[src/rtl/sram_stream_pkg.sv]
// Shared definitions for the SRAM read streamer: FSM state encoding and
// elastic-buffer sizing.
package sram_stream_pkg;
  localparam int RD_FIFO_DEPTH = 2;
  localparam int RD_CNT_W      = $clog2(RD_FIFO_DEPTH + 1);

  typedef logic [1:0] state_t;
  localparam state_t IDLE  = 2'd0;
  localparam state_t RUN   = 2'd1;
  localparam state_t DRAIN = 2'd2;
endpackage

[src/rtl/sram_rd_fifo2.sv]
// Two-entry elastic buffer holding {last, data} beats returned by the SRAM.
module sram_rd_fifo2
  import sram_stream_pkg::*;
#(
  parameter int W = 129
) (
  input  logic                clk,
  input  logic                rst_n,
  input  logic                push,
  input  logic [W-1:0]        din,
  input  logic                pop,
  output logic [W-1:0]        dout,
  output logic [RD_CNT_W-1:0] cnt
);
  logic [RD_FIFO_DEPTH-1:0][W-1:0] mem;
  logic                            rd_ptr, wr_ptr;

  always_ff @(posedge clk or negedge rst_n) begin
    if (!rst_n) begin
      mem    <= '0;
      rd_ptr <= 1'b0;
      wr_ptr <= 1'b0;
      cnt    <= '0;
    end else begin
      if (push) begin
        mem[wr_ptr] <= din;
        wr_ptr      <= ~wr_ptr;
      end
      if (pop) rd_ptr <= ~rd_ptr;
      cnt <= cnt + RD_CNT_W'(push) - RD_CNT_W'(pop);
    end
  end

  assign dout = mem[rd_ptr];
endmodule

[src/rtl/sram_rd_streamer.sv]
// Streams (base, len[, stride]) SRAM reads into a valid/ready stream; DMA writes
// own the port when present. Optional SRAM_RD_STRIDE_EN adds a per-command stride.
module sram_rd_streamer
  import sram_stream_pkg::*;
#(
  parameter int DATA_WIDTH = 128,
  parameter int DEPTH      = 2048,
  parameter int ADDR_WIDTH = $clog2(DEPTH),
  parameter int LEN_WIDTH  = ADDR_WIDTH + 1
) (
  input  logic                  clk,
  input  logic                  rst_n,
  input  logic                  cmd_valid,
  output logic                  cmd_ready,
  input  logic [ADDR_WIDTH-1:0] cmd_base,
  input  logic [LEN_WIDTH-1:0]  cmd_len,
`ifdef SRAM_RD_STRIDE_EN
  input  logic [ADDR_WIDTH-1:0] cmd_stride,
`endif
  output logic                  busy,
  output logic                  done,
  input  logic                  wr_valid,
  output logic                  wr_ready,
  input  logic [ADDR_WIDTH-1:0] wr_addr,
  input  logic [DATA_WIDTH-1:0] wr_data,
  output logic                  m_valid,
  input  logic                  m_ready,
  output logic [DATA_WIDTH-1:0] m_data,
  output logic                  m_last,
  output logic                  sram_en,
  output logic                  sram_we,
  output logic [ADDR_WIDTH-1:0] sram_addr,
  output logic [DATA_WIDTH-1:0] sram_wdata,
  input  logic [DATA_WIDTH-1:0] sram_rdata
);
  localparam logic [ADDR_WIDTH:0] DEPTH_W = (ADDR_WIDTH+1)'(DEPTH);

  state_t                  state;
  logic [ADDR_WIDTH-1:0]   cur_addr, addr_nxt, step;
  logic [ADDR_WIDTH:0]     addr_sum;
  logic [LEN_WIDTH-1:0]    remaining;
  logic                    inflight, last_q, pop, rd_issue;
  logic [RD_CNT_W-1:0]     fifo_cnt;
  logic [DATA_WIDTH:0]     fifo_dout;

`ifdef SRAM_RD_STRIDE_EN
  always_ff @(posedge clk or negedge rst_n) begin
    if (!rst_n)
      step <= '0;
    else if (cmd_valid && cmd_ready)
      step <= ({1'b0, cmd_stride} >= DEPTH_W) ? ADDR_WIDTH'({1'b0, cmd_stride} - DEPTH_W)
                                               : cmd_stride;
  end
`else
  assign step = ADDR_WIDTH'(1);
`endif

  // Address advance wraps modulo DEPTH, which also covers non-power-of-2 depths.
  assign addr_sum = {1'b0, cur_addr} + {1'b0, step};
  assign addr_nxt = (addr_sum >= DEPTH_W) ? ADDR_WIDTH'(addr_sum - DEPTH_W)
                                          : addr_sum[ADDR_WIDTH-1:0];

  // Issue only when the beat is guaranteed a FIFO slot, counting the read in flight.
  always_comb begin
    pop      = m_valid & m_ready;
    rd_issue = !wr_valid && (state == RUN) && (remaining != '0) &&
               (({1'b0, fifo_cnt} + {2'b0, inflight} - {2'b0, pop}) < 3'd2);
  end

  always_ff @(posedge clk or negedge rst_n) begin
    if (!rst_n) begin
      state     <= IDLE;
      cur_addr  <= '0;
      remaining <= '0;
      inflight  <= 1'b0;
      last_q    <= 1'b0;
      done      <= 1'b0;
    end else begin
      done     <= 1'b0;
      inflight <= rd_issue;
      if (rd_issue) begin
        last_q    <= (remaining == LEN_WIDTH'(1));
        cur_addr  <= addr_nxt;
        remaining <= remaining - LEN_WIDTH'(1);
      end
      case (state)
        IDLE: if (cmd_valid) begin
          cur_addr  <= cmd_base;
          remaining <= cmd_len;
          if (cmd_len == '0) done  <= 1'b1;
          else               state <= RUN;
        end
        RUN: if (rd_issue && remaining == LEN_WIDTH'(1)) state <= DRAIN;
        // Finish on the edge that pops the final beat so done lands right after it.
        DRAIN: if (!inflight && fifo_cnt == RD_CNT_W'(pop)) begin
          state <= IDLE;
          done  <= 1'b1;
        end
        default: state <= IDLE;
      endcase
    end
  end

  sram_rd_fifo2 #(.W(DATA_WIDTH + 1)) u_fifo (
    .clk   (clk),
    .rst_n (rst_n),
    .push  (inflight),
    .din   ({last_q, sram_rdata}),
    .pop   (pop),
    .dout  (fifo_dout),
    .cnt   (fifo_cnt)
  );

  assign {m_last, m_data} = fifo_dout;
  assign m_valid    = (fifo_cnt != '0);
  assign cmd_ready  = (state == IDLE);
  assign busy       = (state != IDLE);
  assign wr_ready   = 1'b1;
  assign sram_en    = wr_valid | rd_issue;
  assign sram_we    = wr_valid;
  assign sram_addr  = wr_valid ? wr_addr : (rd_issue ? cur_addr : '0);
  assign sram_wdata = wr_valid ? wr_data : '0;
endmodule

[config.mk]
export PLATFORM = ihp-sg13g2
export DESIGN_NAME = sram_rd_streamer
export DESIGN_NICKNAME = d
export VERILOG_FILES = /design/src/rtl/sram_stream_pkg.sv /design/src/rtl/sram_rd_fifo2.sv /design/src/rtl/sram_rd_streamer.sv
export SDC_FILE = /design/constraint.sdc
export NUM_CORES = 1
export LEC_CHECK = 0
export ABC_CLOCK_PERIOD_IN_PS = 3300
export BUFFER_PORTS_ARGS = -buffer_cell sg13g2_buf_2
export CORE_UTILIZATION = 55
export CTS_CLUSTER_DIAMETER = 100
export CTS_CLUSTER_SIZE = 6
export DETAILED_ROUTE_END_ITERATION = 12
export HOLD_SLACK_MARGIN = 0.06
export PLACE_DENSITY = 0.95
export SETUP_SLACK_MARGIN = 0.1
export SLEW_MARGIN = 5
export SYNTH_ARGS = -nofsm -noshare
export SYNTH_HDL_FRONTEND = slang
export SYNTH_SLANG_ARGS = --single-unit
[constraint.sdc]
create_clock -name clk -period 3.3 [get_ports clk]
set_clock_uncertainty 0.2 [all_clocks]
set_input_delay 0.495 -clock clk [delete_from_list [all_inputs] [get_ports clk]]
set_output_delay 0.495 -clock clk [all_outputs]
set_load 0.01 [all_outputs]
## Yosys cells after proc, flatten, opt, wreduce, memory -nomap -nowiden

Index checks and enable logic that the tools add are counted.

- Register bits after elaboration: 290
- Bits of input ports: 295
- Output and inout port bits: 275

- Reduce and logical (&&, ||, !) cells: 14
- Order comparisons: 5
- Muxes and demuxes: 24
- Eq/ne operators: 8
- $add $sub $neg: 7
- Bitwise operators: 4

Operators with widths:

| kind | number |
|---|---|
| $mux 129 | 3 |
| $bwmux 258 | 1 |
| $demux 129 s1 | 1 |
| $mux 128 | 1 |
| $mux 11 | 6 |
| $mux 12 | 3 |
| $add 11x1->12 const B | 1 |
| $eq 12x1->1 const B | 1 |
| $ge 12x12->1 const B | 1 |
| $logic_not 12->1 | 1 |
| $reduce_bool 12->1 | 1 |
| $sub 12x1->12 const B | 1 |
| $sub 11x1->11 const B | 1 |
| $mux 2 | 4 |
| $logic_and 1x1->1 | 6 |
| $ne 2x2->1 const B | 3 |
| $pmux 2 s3 | 1 |
| $lt 1x2->1 const B | 2 |
| $reduce_and 4->1 | 1 |
| $reduce_bool 2->1 | 2 |
| $add 2x1->3 | 1 |
| $lt 3x2->1 const B | 1 |
| $mux 1 | 3 |
| $sub 3x1->3 | 1 |
| 13 further kinds | 15 |

## Depth between registers and ports, before layout

Gate-level depths: netlist of the first run.

- Depth after elaboration: 8
- Depth in mapped cells: 9
- Depth with buffers taken out: 6

## By module

Synthesis of the first run repeated with hierarchy kept, for this count alone.

- Cells, all modules: 1069
- Area, all modules: 25642.3 µm²

By module, submodules not included:

| module | instances | seq. area each (µm²) | cells each | area each (µm²) |
|---|---|---|---|---|
| sram_rd_fifo2 | 1 | 12835.1 | 704 | 21146.8 |
| sram_rd_streamer | 1 | 1371.7 | 365 | 4495.5 |

## Worst setup path before layout of the first run

OpenSTA, ideal clock, no wires.

- Path kind: input to output
- Start point: input port m_ready
- End point: output port sram_addr[1]
- Buffers on the path: 3
- Cell stages on the path: 7
- Required time: 2.605 ns
- Data arrival time: 1.281 ns
- Slack: 1.324 ns
- Path through: buf_2 > nand2b_1 > a21o_1 > nand4_1 > buf_8 > buf_2 > o21ai_1

- Longest elaborated chain between the ends: 6

RTL lines:

| item | RTL line | RTL |
|---|---|---|
| start: declaration | sram_rd_streamer.sv:27 | `input logic m_ready,` |
| $and 1x1->1 | sram_rd_streamer.sv:65 | `pop = m_valid & m_ready;` |
| $sub 3x1->3 | sram_rd_streamer.sv:67 | `(({1'b0, fifo_cnt} + {2'b0, inflight} - {2'b0, pop}) < 3'd2);` |
| $lt 3x2->1 | sram_rd_streamer.sv:67 |  |
| $logic_and 1x1->1 | sram_rd_streamer.sv:66 | `rd_issue = !wr_valid && (state == RUN) && (remaining != '0) &&` |
| $mux 11 (2 in series) | sram_rd_streamer.sv:121 | `assign sram_addr = wr_valid ? wr_addr : (rd_issue ? cur_addr : '0);` |
| end: declaration | sram_rd_streamer.sv:32 | `output logic [ADDR_WIDTH-1:0] sram_addr,` |

No other way between the ends.

## Final worst setup path of the first run

- Start point: register u_fifo.rd_ptr
- End point: output port m_data[33]

- Longest elaborated chain between the ends: 2

RTL lines:

| item | RTL line | RTL |
|---|---|---|
| start: declaration | sram_rd_fifo2.sv:16 | `logic rd_ptr, wr_ptr;` |
| start signal: assignment | sram_rd_fifo2.sv:29 | `if (pop) rd_ptr <= ~rd_ptr;` |
| $mux 129 (implied by the code) (2 in series) | sram_rd_fifo2.sv:34 | `assign dout = mem[rd_ptr];` |
| end: declaration | sram_rd_streamer.sv:28 | `output logic [DATA_WIDTH-1:0] m_data,` |

No other way between the ends. The select of a mux whose other input is x is not followed.

==> qor.csv, run 1 <==
stage,metric,value,unit
yosys,ys_ff_latch,290,
finish,multiInputGateArea,10200,sq um
die,start_util,55.9,%
yosys,synth_cell_type_count,33,
routing,routed_wl,70000,um
die,row_count,56,
yosys,avgSynthCellArea,22.6,sq um
sta,worst_pin_slew,0.433,ns
min_path,worstHoldPathCells,1,
sta,fin_crit_sh,74.9,%
clock_tree,clkSinkCount,290,
sta,rsz0062_at_grt,no,
finish,final_cell_area,33600,sq um
worst_setup_path,cp-end-kind,primary output,
pwr,power.net_switching,4.28,mW
pwr,powerDensity,508,nW/um^2
sta,max_freq,405,MHz
sta,setup_viol,0,
worst_setup_path,required,2.60,ns
clock_tree,clockRootBuffer,buf_8,
pwr,switching_share,25.1,%
pwr,p_clk_share,22.3,%
finish,drive_gt1_share,35.2,%
routing,drtIter0Drc,785,
yosys,syn-num-nets,1417,
global_route,antenna_found_initial,0,
sta,drv_fanout,0,
sta,drv_slew,0,
routing,vias,11900,
yosys,synth_cells,1122,
worst_setup_path,rr_worst_depth,6,
pwr,ir_worst_vdd,0.00740,V
finish,mostFrequentLayoutCells,"569 x buf_2, 387 x mux2_1, 290 x dfrbpq_1",
global_route,grt_first_pass_wirelength,100000,um
sta,layout_min_cycle_time,2.47,ns
clock_tree,cts_tree,done,
sta,slew_headroom,82.7,%
flow_run,maxCapViolCount,0,
min_path,min_path_type,reg -> reg,
clock_tree,clk_pin_slew,0.02,ns
die,die-area,62300,sq um
finish,fill_cells,1645,
global_route,gr-total-overflow,0,
pwr,total_power,17.1,mW
pwr,internal_power,12.8,mW
worst_setup_path,cp.arrival,1.78,ns
die,core-area,45300,sq um
placed_design,globalplace.congestion,0.714,
sta,finalHoldViolCount,0,
finish,final_common_cell,buf_2,
placed_design,dpl_cell_area,30800,sq um
finish,syn_to_final_growth,32.6,%
yosys,ys_seq_area_share,56.1,%
pwr,p_seq_share,45.8,%
clock_tree,numCtsBuffers,58,
clock_tree,postCtsHoldBufs,0,
sta,finalSetupTns,0,ns
run_status,status,completed,
pwr,leakagePower,1080,nW
die,die_y,250,um
clock_tree,cts_setup_buffers,0,
global_route,grt_max_degree,9,
finish,final_util,74.1,%
routing,drtPass1Iterations,4,
clock_tree,htreeDepth,3,
worst_setup_path,critPathMaxFanout,8,
global_route,grt_usage,14.2,%
finish,seq_area,14200,sq um
placed_design,dp_hpwl,55900,um
worst_setup_path,startpoint_type,flop,
routing,wl_per_cell,38.4,um
clock_tree,cts_resized,0,
routing,drc,0,
worst_setup_path,criticalPathCategory,reg -> out,
finish,antennaDiodeCount,0,
placed_design,pre_cts_ws,0.975,ns
finish,nNetsFinal,2113,
routing,drtAntennaViolNets,0,
die,tap-cell-count,0,
yosys,yosys_warnings,1,
placed_design,port_buffers,568,
die,ios,570,
clock_tree,clk_latency,0.32,ns
pwr,p_comb_share,31.8,%
sta,layout_setup_ws,0.828,ns
clock_tree,cts_buffer_depth,3,
global_route,grt_pass1_vias,12300,
yosys,netlist_area,25300,sq um
die,chipWidth,250,um
routing,vias_per_cell,6.51,
==> Yosys cell counts <==
cell type	count	area share, %
or2_1	3	0.11
buf_8	2	0.19
nand3b_1	5	0.25
xor2_1	1	0.057
and4_1	1	0.057
a21oi_1	10	0.36
nand4_1	13	0.56
a221oi_1	6	0.34
nand3_1	24	0.86
a22oi_1	6	0.26
nand2b_1	5	0.18
or4_1	7	0.40
inv_8	1	0.072
nor2b_1	1	0.036
and2_1	138	4.9
buf_4	5	0.29
or3_1	2	0.10
nand2_2	1	0.043
xnor2_1	3	0.17
buf_1	49	1.4
mux2_1	387	28
nor4_1	5	0.21
nand2_1	41	1.2
buf_2	27	0.97
dfrbpq_1	290	56
nor2_1	20	0.57
nor4_2	5	0.43
buf_16	1	0.18
tiehi	1	0.029
a21o_1	2	0.10
o21ai_1	27	0.97
nor3_1	12	0.43
inv_1	21	0.45
==> metal layers <==
metal / global-route usage [%] / wire, um
Metal4: 0.300 / 3170
Metal3: 22.4 / 31100
Metal5: 0 / 74
Metal2: 35.2 / 35700
==> path summary, 6_finish.rpt <==
kind / slack [ns] / to / from
max: 0.83 / m_data[33] / u_fifo.rd_ptr$_DFFE_PN0P_
min: 0.08 / u_fifo.wr_ptr$_DFFE_PN0P_ / u_fifo.wr_ptr$_DFFE_PN0P_
max reg2reg: 1.28 / u_fifo.mem[89]$_DFFE_PN0P_ / inflight$_DFF_PN0_
min reg2reg: 0.08 / u_fifo.wr_ptr$_DFFE_PN0P_ / u_fifo.wr_ptr$_DFFE_PN0P_
max in group asynchronous: 1.70 / u_fifo.mem[93]$_DFFE_PN0P_ / rst_n
min in group asynchronous: 0.41 / u_fifo.mem[177]$_DFFE_PN0P_ / rst_n
==> state kept, by name, indices dropped and copies added (netlist names) <==
register,cells
cur_addr,11
done,1
inflight,1
last_q,1
remaining,12
state,2
u_fifo.cnt,2
u_fifo.mem,258
u_fifo.rd_ptr,1
u_fifo.wr_ptr,1
==> power by group through the flow <==
stage | clock network [mW] | registers [mW] | logic [mW]
floorplan | 0 | 7.52 | 3.53
global placement | 0 | 7.71 | 5.17
finish | 3.81 | 7.81 | 5.43
detailed placement | 0 | 7.81 | 5.30
CTS | 3.82 | 7.80 | 5.42
global route | 3.96 | 7.93 | 5.77
==> final cells by class <==
cell class / instances / share of cell area, %
Clock buffer: 65 / 8.20
Clock inverter: 1 / 0.0324
Inverter: 22 / 0.394
Multi-Input combinational cell: 725 / 30.4
Sequential cell: 290 / 42.3
Tie cell: 1 / 0.0216
Timing Repair Buffer: 720 / 18.6
==> kinds of logic after synthesis <==
group | share of synthesized area, %
xor+xnor | 0.229
mux | 27.7
flops | 56.1
buf+inv | 3.55
other cells | 0.0287
simple gates | 10.4
compound gates | 2.03
==> through the flow <==
stage / instances / hold WS (ns)
after floorplan: 1122 / 0.0571
after global placement: 1758 / 0.0707
after detailed placement: 1758 / 0.0745
after CTS: 1824 / 0.0847
after global routing: 1824 / 0.0968
final: 1824 / 0.0824
==> critical path, cell delays in order (launching register included) <==
cell,delay [ns]
dfrbpq_1,0.33
buf_1,0.23
buf_1,0.28
buf_1,0.29
mux2_1,0.23
buf_2,0.10
Power figures use the tool's default switching activity.
==> run 2, diff against run 1 <==
--- a/config.mk
+++ b/config.mk
@@ -5,14 +5,15 @@
 export SDC_FILE = /design/constraint.sdc
 export NUM_CORES = 1
 export LEC_CHECK = 0
-export ABC_CLOCK_PERIOD_IN_PS = 3300
+export ABC_AREA = 1
+export ABC_CLOCK_PERIOD_IN_PS = 2300
 export BUFFER_PORTS_ARGS = -buffer_cell sg13g2_buf_2
-export CORE_UTILIZATION = 55
+export CORE_UTILIZATION = 51
 export CTS_CLUSTER_DIAMETER = 100
 export CTS_CLUSTER_SIZE = 6
 export DETAILED_ROUTE_END_ITERATION = 12
 export HOLD_SLACK_MARGIN = 0.06
-export PLACE_DENSITY = 0.95
+export PLACE_DENSITY = 0.92
 export SETUP_SLACK_MARGIN = 0.1
 export SLEW_MARGIN = 5
 export SYNTH_ARGS = -nofsm -noshare
==> constraint.sdc (replaced) <==
create_clock -name clk -period 2.3 [get_ports clk]
set_clock_uncertainty 0.2 [all_clocks]
set_input_delay 0.345 -clock clk [delete_from_list [all_inputs] [get_ports clk]]
set_output_delay 0.345 -clock clk [all_outputs]
set_load 0.01 [all_outputs]
==> run 2 against run 1 <==
Against the previous run: sequential power up 42%; register-to-register slack worse by 0.93 ns; flip-flop and latch count unchanged; cell count up 38%; area after synthesis up 0.92%; synthesized cell count up 44%; critical path type unchanged; largest cell class unchanged; largest power group unchanged.
==> qor.csv, run 2 <==
stage,metric,value,unit,change
run_status,status,completed,,unchanged
worst_setup_path,rr_worst_depth,10,,was 6
routing,metal4_wirelength,14200,um,was 3170 um
clock_tree,clk_pin_slew,0.03,ns,was 0.02 ns
worst_setup_path,critPathMaxFanout,8,,unchanged
clock_tree,numCtsBuffers,58,,unchanged
min_path,worstHoldPathCells,1,,unchanged
clock_tree,htreeDepth,3,,unchanged
yosys,netlist_area,25600,sq um,was 25300 sq um
routing,drtAntennaViolNets,0,,unchanged
worst_setup_path,r2r_slack,0.35,ns,was 1.28 ns
finish,fill_cells,1694,,was 1645
sta,whs,0.0793,ns,was 0.0824 ns
routing,vias_per_cell,6.56,,was 6.51
finish,drive_gt1_share,26.7,%,was 35.2%
sta,layout_min_cycle_time,2.11,ns,
finish,final_common_cell,buf_2,,unchanged
worst_setup_path,cp-end-kind,primary output,,unchanged
clock_tree,cts_buffer_depth,3,,unchanged
yosys,synth_cells,1619,,was 1122
routing,wl_per_cell,37.2,um,was 38.4 um
worst_setup_path,startpoint_type,flop,,unchanged
pwr,internal_power,17.1,mW,was 12.8 mW
pwr,leakagePower,1180,nW,was 1080 nW
yosys,synth_top_cells_by_area,"dfrbpq_1 56%, nand2_1 12%, o21ai_1 10%",,"was dfrbpq_1 56%, mux2_1 28%, and2_1 4.9%"
worst_setup_path,timing.rr.end,cur_addr[10]$_DFF_PN0_,,was u_fifo.mem[89]$_DFFE_PN0P_
min_path,min_path_type,reg -> reg,,unchanged
yosys,synth_top_area_cell,dfrbpq_1,,unchanged
die,row_count,58,,was 56
global_route,antenna_found_initial,1,,was 0
yosys,avgSynthCellArea,15.8,sq um,was 22.6 sq um
placed_design,pre_cts_ws,0.370,ns,was 0.975 ns
sta,fin_crit_sh,91.9,%,
worst_setup_path,cp.arrival,1.57,ns,was 1.78 ns
routing,metal2_length,42700,um,was 35700 um
placed_design,globalplace.congestion,0.886,,was 0.714
pwr,ir_worst_vdd,0.0188,V,was 0.00740 V
routing,routed_wl,93200,um,was 70000 um
finish,max_flop_register,u_fifo.mem,,unchanged
die,core-area,48900,sq um,was 45300 sq um
yosys,ys_seq_area_share,55.6,%,was 56.1%
global_route,grt_usage,17.7,%,was 14.2%
min_path,hp-start,u_fifo.wr_ptr$_DFFE_PN0P_,,unchanged
die,die_y,259,um,was 250 um
finish,largest_reg_flops,258,,unchanged
finish,nNetsFinal,2795,,was 2113
clock_tree,cts_tree,done,,unchanged
yosys,yosys_warnings,1,,unchanged
global_route,grt_first_pass_wirelength,132000,um,was 100000 um
sta,worst_pin_slew,0.415,ns,was 0.433 ns
die,ios,570,,unchanged
finish,mostFrequentLayoutCells,"576 x buf_2, 429 x nand2_1, 293 x inv_1",,"was 569 x buf_2, 387 x mux2_1, 290 x dfrbpq_1"
finish,reg_top3,"u_fifo.mem x258, remaining x12, cur_addr x11",,unchanged
yosys,synth_cell_type_count,32,,was 33
pwr,power.net_switching,6.80,mW,was 4.28 mW
pwr,p_comb_share,30.4,%,was 31.8%
routing,vias,16400,,was 11900
sta,finalSetupTns,0,ns,unchanged
pwr,p_seq_share,46.4,%,was 45.8%
clock_tree,clockRootBuffer,buf_8,,unchanged
yosys,syn-num-nets,1914,,was 1417
global_route,grt_pass1_vias,15700,,was 12300
die,tap-cell-count,0,,unchanged
worst_setup_path,criticalPathCategory,reg -> out,,unchanged
yosys,ys_ff_latch,290,,unchanged
die,chipWidth,259,um,was 250 um
die,die-area,67000,sq um,was 62300 sq um
worst_setup_path,required,1.75,ns,was 2.60 ns
finish,final_util,75.0,%,was 74.1%
finish,syn_to_final_growth,43.6,%,was 32.6%
sta,setup_viol,0,,unchanged
sta,slew_headroom,83.4,%,was 82.7%
clock_tree,clk_latency,0.33,ns,was 0.32 ns
min_path,worstHoldEndpoint,u_fifo.wr_ptr$_DFFE_PN0P_,,unchanged
sta,rsz0062_at_grt,no,,unchanged
sta,drv_slew,0,,unchanged
yosys,yosys-top-cells-count,"429 x nand2_1, 293 x inv_1, 290 x dfrbpq_1",,"was 387 x mux2_1, 290 x dfrbpq_1, 138 x and2_1"
sta,finalHoldViolCount,0,,unchanged
pwr,p_clk_share,23.2,%,was 22.3%
routing,wl_metal3,35800,um,was 31100 um
yosys,synth.most_common_cell,nand2_1,,was mux2_1
sta,drv_fanout,0,,unchanged
placed_design,port_buffers,568,,unchanged
pwr,powerDensity,652,nW/um^2,was 508 nW/um^2
sta,layout_setup_ws,0.187,ns,was 0.828 ns
routing,drc,0,,unchanged
placed_design,dp_hpwl,61400,um,was 55900 um
routing,drtIter0Drc,1640,,was 785
clock_tree,clkSinkCount,290,,unchanged
flow_run,maxCapViolCount,0,,unchanged
pwr,switching_share,28.4,%,was 25.1%
routing,drtPass1Iterations,5,,was 4
yosys,synth_ff_type,dfrbpq_1,,unchanged
global_route,grt_max_degree,9,,unchanged
worst_setup_path,r2r-start,remaining[1]$_DFF_PN0_,,was inflight$_DFF_PN0_
die,start_util,52.2,%,was 55.9%
global_route,gr-total-overflow,0,,unchanged
sta,max_freq,473,MHz,
yosys,netlist.area_leader.share,55.6,%,was 56.1%
run 2: cell types whose count changed after synthesis, moves of 7 or more:
cell,change
nor3_1,-12
buf_2,-26
nand3_1,-7
nand4_1,-8
o21ai_1,+255
mux2_1,-258
nand2_1,+388
and2_1,-137
inv_1,+272
buf_1,+45
or4_1,-7
run 2: worst max-delay path, cell delays in order, from the launching register on:
cell and delay (ns):
dfrbpq_1 0.23, inv_2 0.07, nand3b_1 0.16, nor2_2 0.12, a21oi_2 0.11, nand2_2 0.08
buf_4 0.14, buf_1 0.14, o21ai_1 0.09, buf_2 0.10
run 2: logic make-up (layout without fill, tap and decap cells):
group / count (synthesis) / in the layout / synth area share, %
flops: 290 / 290 / 55.6
compound gates: 307 / 307 / 11.1
simple gates: 486 / 486 / 14.3
buf+inv: 400 / 1288 / 9.50
xor+xnor: 6 / 6 / 0.341
mux: 129 / 129 / 9.16
other cells: 1 / 2 / 0.0284
run 2: worst max-delay path by stage:
| stage | from | to | slack (ns) |
|---|---|---|---|
| finish | remaining[1]$_DFF_PN0_ | sram_addr[9] | 0.19 |
| global route | remaining[1]$_DFF_PN0_ | sram_addr[9] | 0.12 |
| CTS | remaining[8]$_DFF_PN0_ | sram_addr[7] | 0.15 |
| detailed placement | wr_valid | sram_addr[9] | 0.37 |
| global placement | wr_valid | sram_addr[9] | 0.43 |
| floorplan | wr_valid | sram_addr[1] | 0.74 |
run 2: final cells by class:
type | count | area (sq um) | share of cell area (%)
Antenna cell | 1 | 5.44 | 0.0148
Clock buffer | 65 | 2750 | 7.50
Clock inverter | 2 | 14.5 | 0.0396
Inverter | 301 | 1660 | 4.52
Multi-Input combinational cell | 928 | 8930 | 24.3
Sequential cell | 290 | 14200 | 38.7
Tie cell | 1 | 7.26 | 0.0198
Timing Repair Buffer | 920 | 9120 | 24.9
run 2: stage by stage:
stage,cell area [sq um],cells,total power [mW]
3_5_place_dp,31400,2285,17.5
2_1_floorplan,25600,1619,14.5
3_3_place_gp,31400,2285,17.1
6_report,36700,2508,23.9
4_1_cts,36600,2503,23.3
5_1_grt,36700,2508,24.8
run 2: metal layers:
metal / GRT usage (%) / part of all wire (%) / vias to the layer above
Metal4: 6.45 / 15 / 79
Metal1: - / - / 7077
Metal3: 23.7 / 38 / 1473
Metal2: 43.2 / 46 / 7813
Metal5: 0 / 0.54 / -
run 2: timing repair:
| action | in CTS | in global routing |
|---|---|---|
| setup buffers | 0 | 4 |
| gates resized for setup | 0 | 6 |
| hold buffers | 151 | 0 |
| setup endpoints to repair | 0 | 34 |
| endpoints found under the hold margin | 279 | 0 |
run 2: power by group through the flow:
stage                     Combinational [mW]  Sequential (mW)  Clock, mW
final                                   7.28             11.1       5.54
after global routing                    7.77             11.3       5.73
after CTS                               6.83             11.0       5.49
after detailed placement                6.53             11.0          0
after global placement                  6.27             10.9          0
after floorplan                         3.80             10.7          0
==> run 3, diff against run 2 <==
--- a/config.mk
+++ b/config.mk
@@ -14,6 +14,7 @@
 export DETAILED_ROUTE_END_ITERATION = 12
 export HOLD_SLACK_MARGIN = 0.06
 export PLACE_DENSITY = 0.92
+export RECOVER_POWER = 100
 export SETUP_SLACK_MARGIN = 0.1
 export SLEW_MARGIN = 5
 export SYNTH_ARGS = -nofsm -noshare
==> run 3 against run 2 <==
Against the previous run: largest cell class unchanged; flip-flop and latch count did not move; utilization fell by 1.1 points; critical endpoint is now sram_addr[7]; routed wire length barely moved; combinational power fell by 5.6%; clock power barely moved; worst hold slack improved by 0.0032 ns; die area did not move; power fell by 1.7%; critical path depth did not move; sequential power barely moved.
==> qor.csv, run 3 (synthesis gave the netlist of run 2 again) <==
stage,metric,value,unit,change
run_status,status,completed,,unchanged
clock_tree,cts_buffer_depth,3,,unchanged
min_path,min_path_type,reg -> reg,,unchanged
die,row_count,58,,unchanged
worst_setup_path,slowest_delay,0.23,ns,about the same
min_path,worstHoldPathCells,1,,unchanged
clock_tree,clkSinkCount,290,,unchanged
die,die_y,259,um,unchanged
routing,routed_wl,93200,um,about the same
pwr,internal_power,16.8,mW,was 17.1 mW
finish,nNetsFinal,2795,,unchanged
sta,setup_viol,0,,unchanged
clock_tree,numCtsBuffers,58,,unchanged
finish,largest_reg_flops,258,,unchanged
finish,max_flop_register,u_fifo.mem,,unchanged
routing,drtIter0Drc,1624,,was 1640
worst_setup_path,crit_start,remaining[1]$_DFF_PN0_,,unchanged
worst_setup_path,path_depth,9,,unchanged
pwr,total_power,23.5,mW,was 23.9 mW
worst_setup_path,cp.arrival,1.58,ns,was 1.57 ns
routing,wl_per_cell,37.2,um,about the same
die,start_util,52.2,%,unchanged
routing,drtPass1Iterations,5,,unchanged
min_path,hp-start,u_fifo.wr_ptr$_DFFE_PN0P_,,unchanged
finish,seq_area,14200,sq um,unchanged
global_route,gr-total-overflow,0,,unchanged
sta,slew_headroom,83.8,%,was 83.4%
clock_tree,clockRootBuffer,buf_8,,unchanged
worst_setup_path,critPathMaxFanout,8,,unchanged
finish,drive_gt1_share,15.2,%,was 26.7%
routing,vias_per_cell,6.59,,was 6.56
clock_tree,cts_tree,done,,unchanged
clock_tree,htreeDepth,3,,unchanged
placed_design,dp_cells,2285,,unchanged
pwr,p_comb_share,29.2,%,was 30.4%
sta,drv_slew,0,,unchanged
die,die-area,67000,sq um,unchanged
global_route,grt_first_pass_wirelength,132000,um,unchanged
sta,fin_crit_sh,92.3,%,was 91.9%
pwr,powerDensity,651,nW/um^2,was 652 nW/um^2
global_route,grt_max_degree,9,,unchanged
placed_design,globalplace.congestion,0.886,,unchanged
pwr,switching_share,28.7,%,was 28.4%
placed_design,port_buffers,568,,unchanged
flow_run,maxCapViolCount,0,,unchanged
worst_setup_path,cp-end-kind,primary output,,unchanged
worst_setup_path,r2r-start,remaining[1]$_DFF_PN0_,,unchanged
finish,reg_top3,"u_fifo.mem x258, remaining x12, cur_addr x11",,unchanged
pwr,leakagePower,1160,nW,was 1180 nW
finish,fill_cells,1913,,was 1694
worst_setup_path,criticalPathCategory,reg -> out,,unchanged
pwr,power.net_switching,6.75,mW,was 6.80 mW
clock_tree,clk_latency,0.33,ns,about the same
finish,syn_to_final_growth,41.4,%,was 43.6%
die,chipWidth,259,um,unchanged
worst_setup_path,required,1.75,ns,about the same
sta,layout_min_cycle_time,2.12,ns,was 2.11 ns
sta,finalHoldViolCount,0,,unchanged
sta,max_freq,471,MHz,was 473 MHz
sta,rsz0062_at_grt,no,,unchanged
die,ios,570,,unchanged
finish,finalNonFillerCells,2508,,unchanged
die,tap-cell-count,0,,unchanged
finish,final_common_cell,buf_1,,was buf_2
pwr,p_clk_share,23.6,%,was 23.2%
routing,drtAntennaViolNets,0,,unchanged
sta,worst_pin_slew,0.405,ns,was 0.415 ns
finish,mostFrequentLayoutCells,"473 x buf_1, 429 x nand2_1, 295 x buf_2",,"was 576 x buf_2, 429 x nand2_1, 293 x inv_1"
placed_design,dp_hpwl,61400,um,unchanged
worst_setup_path,cp_slowest_cell,dfrbpq_1,,unchanged
worst_setup_path,crit_path_frequent_cell,buf_1,,
routing,drc,0,,unchanged
global_route,grt_pass1_vias,15700,,unchanged
worst_setup_path,path_buf_inv,4,,unchanged
global_route,grt_usage,17.7,%,unchanged
pwr,ir_worst_vdd,0.0244,V,was 0.0188 V
sta,drv_fanout,0,,unchanged
pwr,p_seq_share,47.2,%,was 46.4%
worst_setup_path,path_cells,inv_2 -> nand3b_1 -> nor2_2 -> a21oi_2 -> nand2_2 -> buf_4 -> buf_1 -> o21ai_1 -> buf_1,,was inv_2 -> nand3b_1 -> nor2_2 -> a21oi_2 -> nand2_2 -> buf_4 -> buf_1 -> o21ai_1 -> buf_2
worst_setup_path,critPathTopFamily,buffers and inverters,,unchanged
worst_setup_path,rr_worst_depth,10,,unchanged
routing,vias,16500,,was 16400
clock_tree,clk_pin_slew,0.03,ns,about the same
finish,multiInputGateArea,8920,sq um,was 8930 sq um
worst_setup_path,startpoint_type,flop,,unchanged
global_route,antenna_found_initial,1,,unchanged
die,core-area,48900,sq um,unchanged
sta,finalSetupTns,0,ns,unchanged
-- run 3: what timing repair did --
| action | CTS | global route |
|---|---|---|
| hold endpoints to repair | 279 | 0 |
| setup buffers | 0 | 4 |
| endpoints found under the setup margin | 0 | 34 |
| hold buffers | 151 | 0 |
| gates resized for setup | 0 | 6 |
-- run 3: through the flow --
stage / cell area [sq um] / setup slack, ns / hold WS [ns] / util (%)
2_1_floorplan: 25600 / 0.738 / 0.0566 / -
3_3_place_gp: 31400 / 0.425 / 0.0653 / 64.2
3_5_place_dp: 31400 / 0.370 / 0.0752 / 64.2
4_1_cts: 36600 / 0.150 / 0.0604 / 74.9
5_1_grt: 36200 / 0.0997 / 0.0842 / 73.9
6_report: 36200 / 0.177 / 0.0826 / 73.9
-- run 3: power groups by stage --
stage / registers, mW / clock network (mW) / logic (mW)
3_3_place_gp: 10.9 / 0 / 6.27
4_1_cts: 11.0 / 5.49 / 6.83
5_1_grt: 11.3 / 5.73 / 7.38
2_1_floorplan: 10.7 / 0 / 3.80
3_5_place_dp: 11.0 / 0 / 6.53
6_report: 11.1 / 5.55 / 6.87
-- run 3: per-layer routing --
| metal | part of all wire (%) | track usage, % | wire length (um) |
|---|---|---|---|
| Metal2 | 45 | 43.2 | 42000 |
| Metal3 | 39 | 23.7 | 36000 |
| Metal4 | 16 | 6.45 | 14800 |
| Metal5 | 0.53 | 0 | 496 |
-- run 3: worst paths after layout --
check	end	slack, ns
worst min register to register	u_fifo.wr_ptr$_DFFE_PN0P_	0.08
worst min-delay path	u_fifo.wr_ptr$_DFFE_PN0P_	0.08
worst max register to register	cur_addr[10]$_DFF_PN0_	0.33
worst max-delay path	sram_addr[7]	0.18
min in group asynchronous	u_fifo.mem[183]$_DFFE_PN0P_	0.30
max in group asynchronous	u_fifo.mem[3]$_DFFE_PN0P_	0.80
-- run 3: cell type report --
type | count | area share, %
flip-flops and latches | 290 | 39.3
inverters | 301 | 4.59
repair buffers | 920 | 23.8
clock inverters | 2 | 0.0401
tie cells | 1 | 0.0201
diodes | 1 | 0.0151
multi-input cells | 928 | 24.7
clock buffers | 65 | 7.61
-- run 3: worst register-to-register path: stages (launching register included) --
cell and delay (ns):
dfrbpq_1 0.25, inv_2 0.08, nand3b_1 0.09, nor2_2 0.06, a21oi_2 0.12, nand4_1 0.35, nor3_2 0.30, nand3_1 0.17
nand2_1 0.07, nand3_1 0.09, nand2_1 0.05
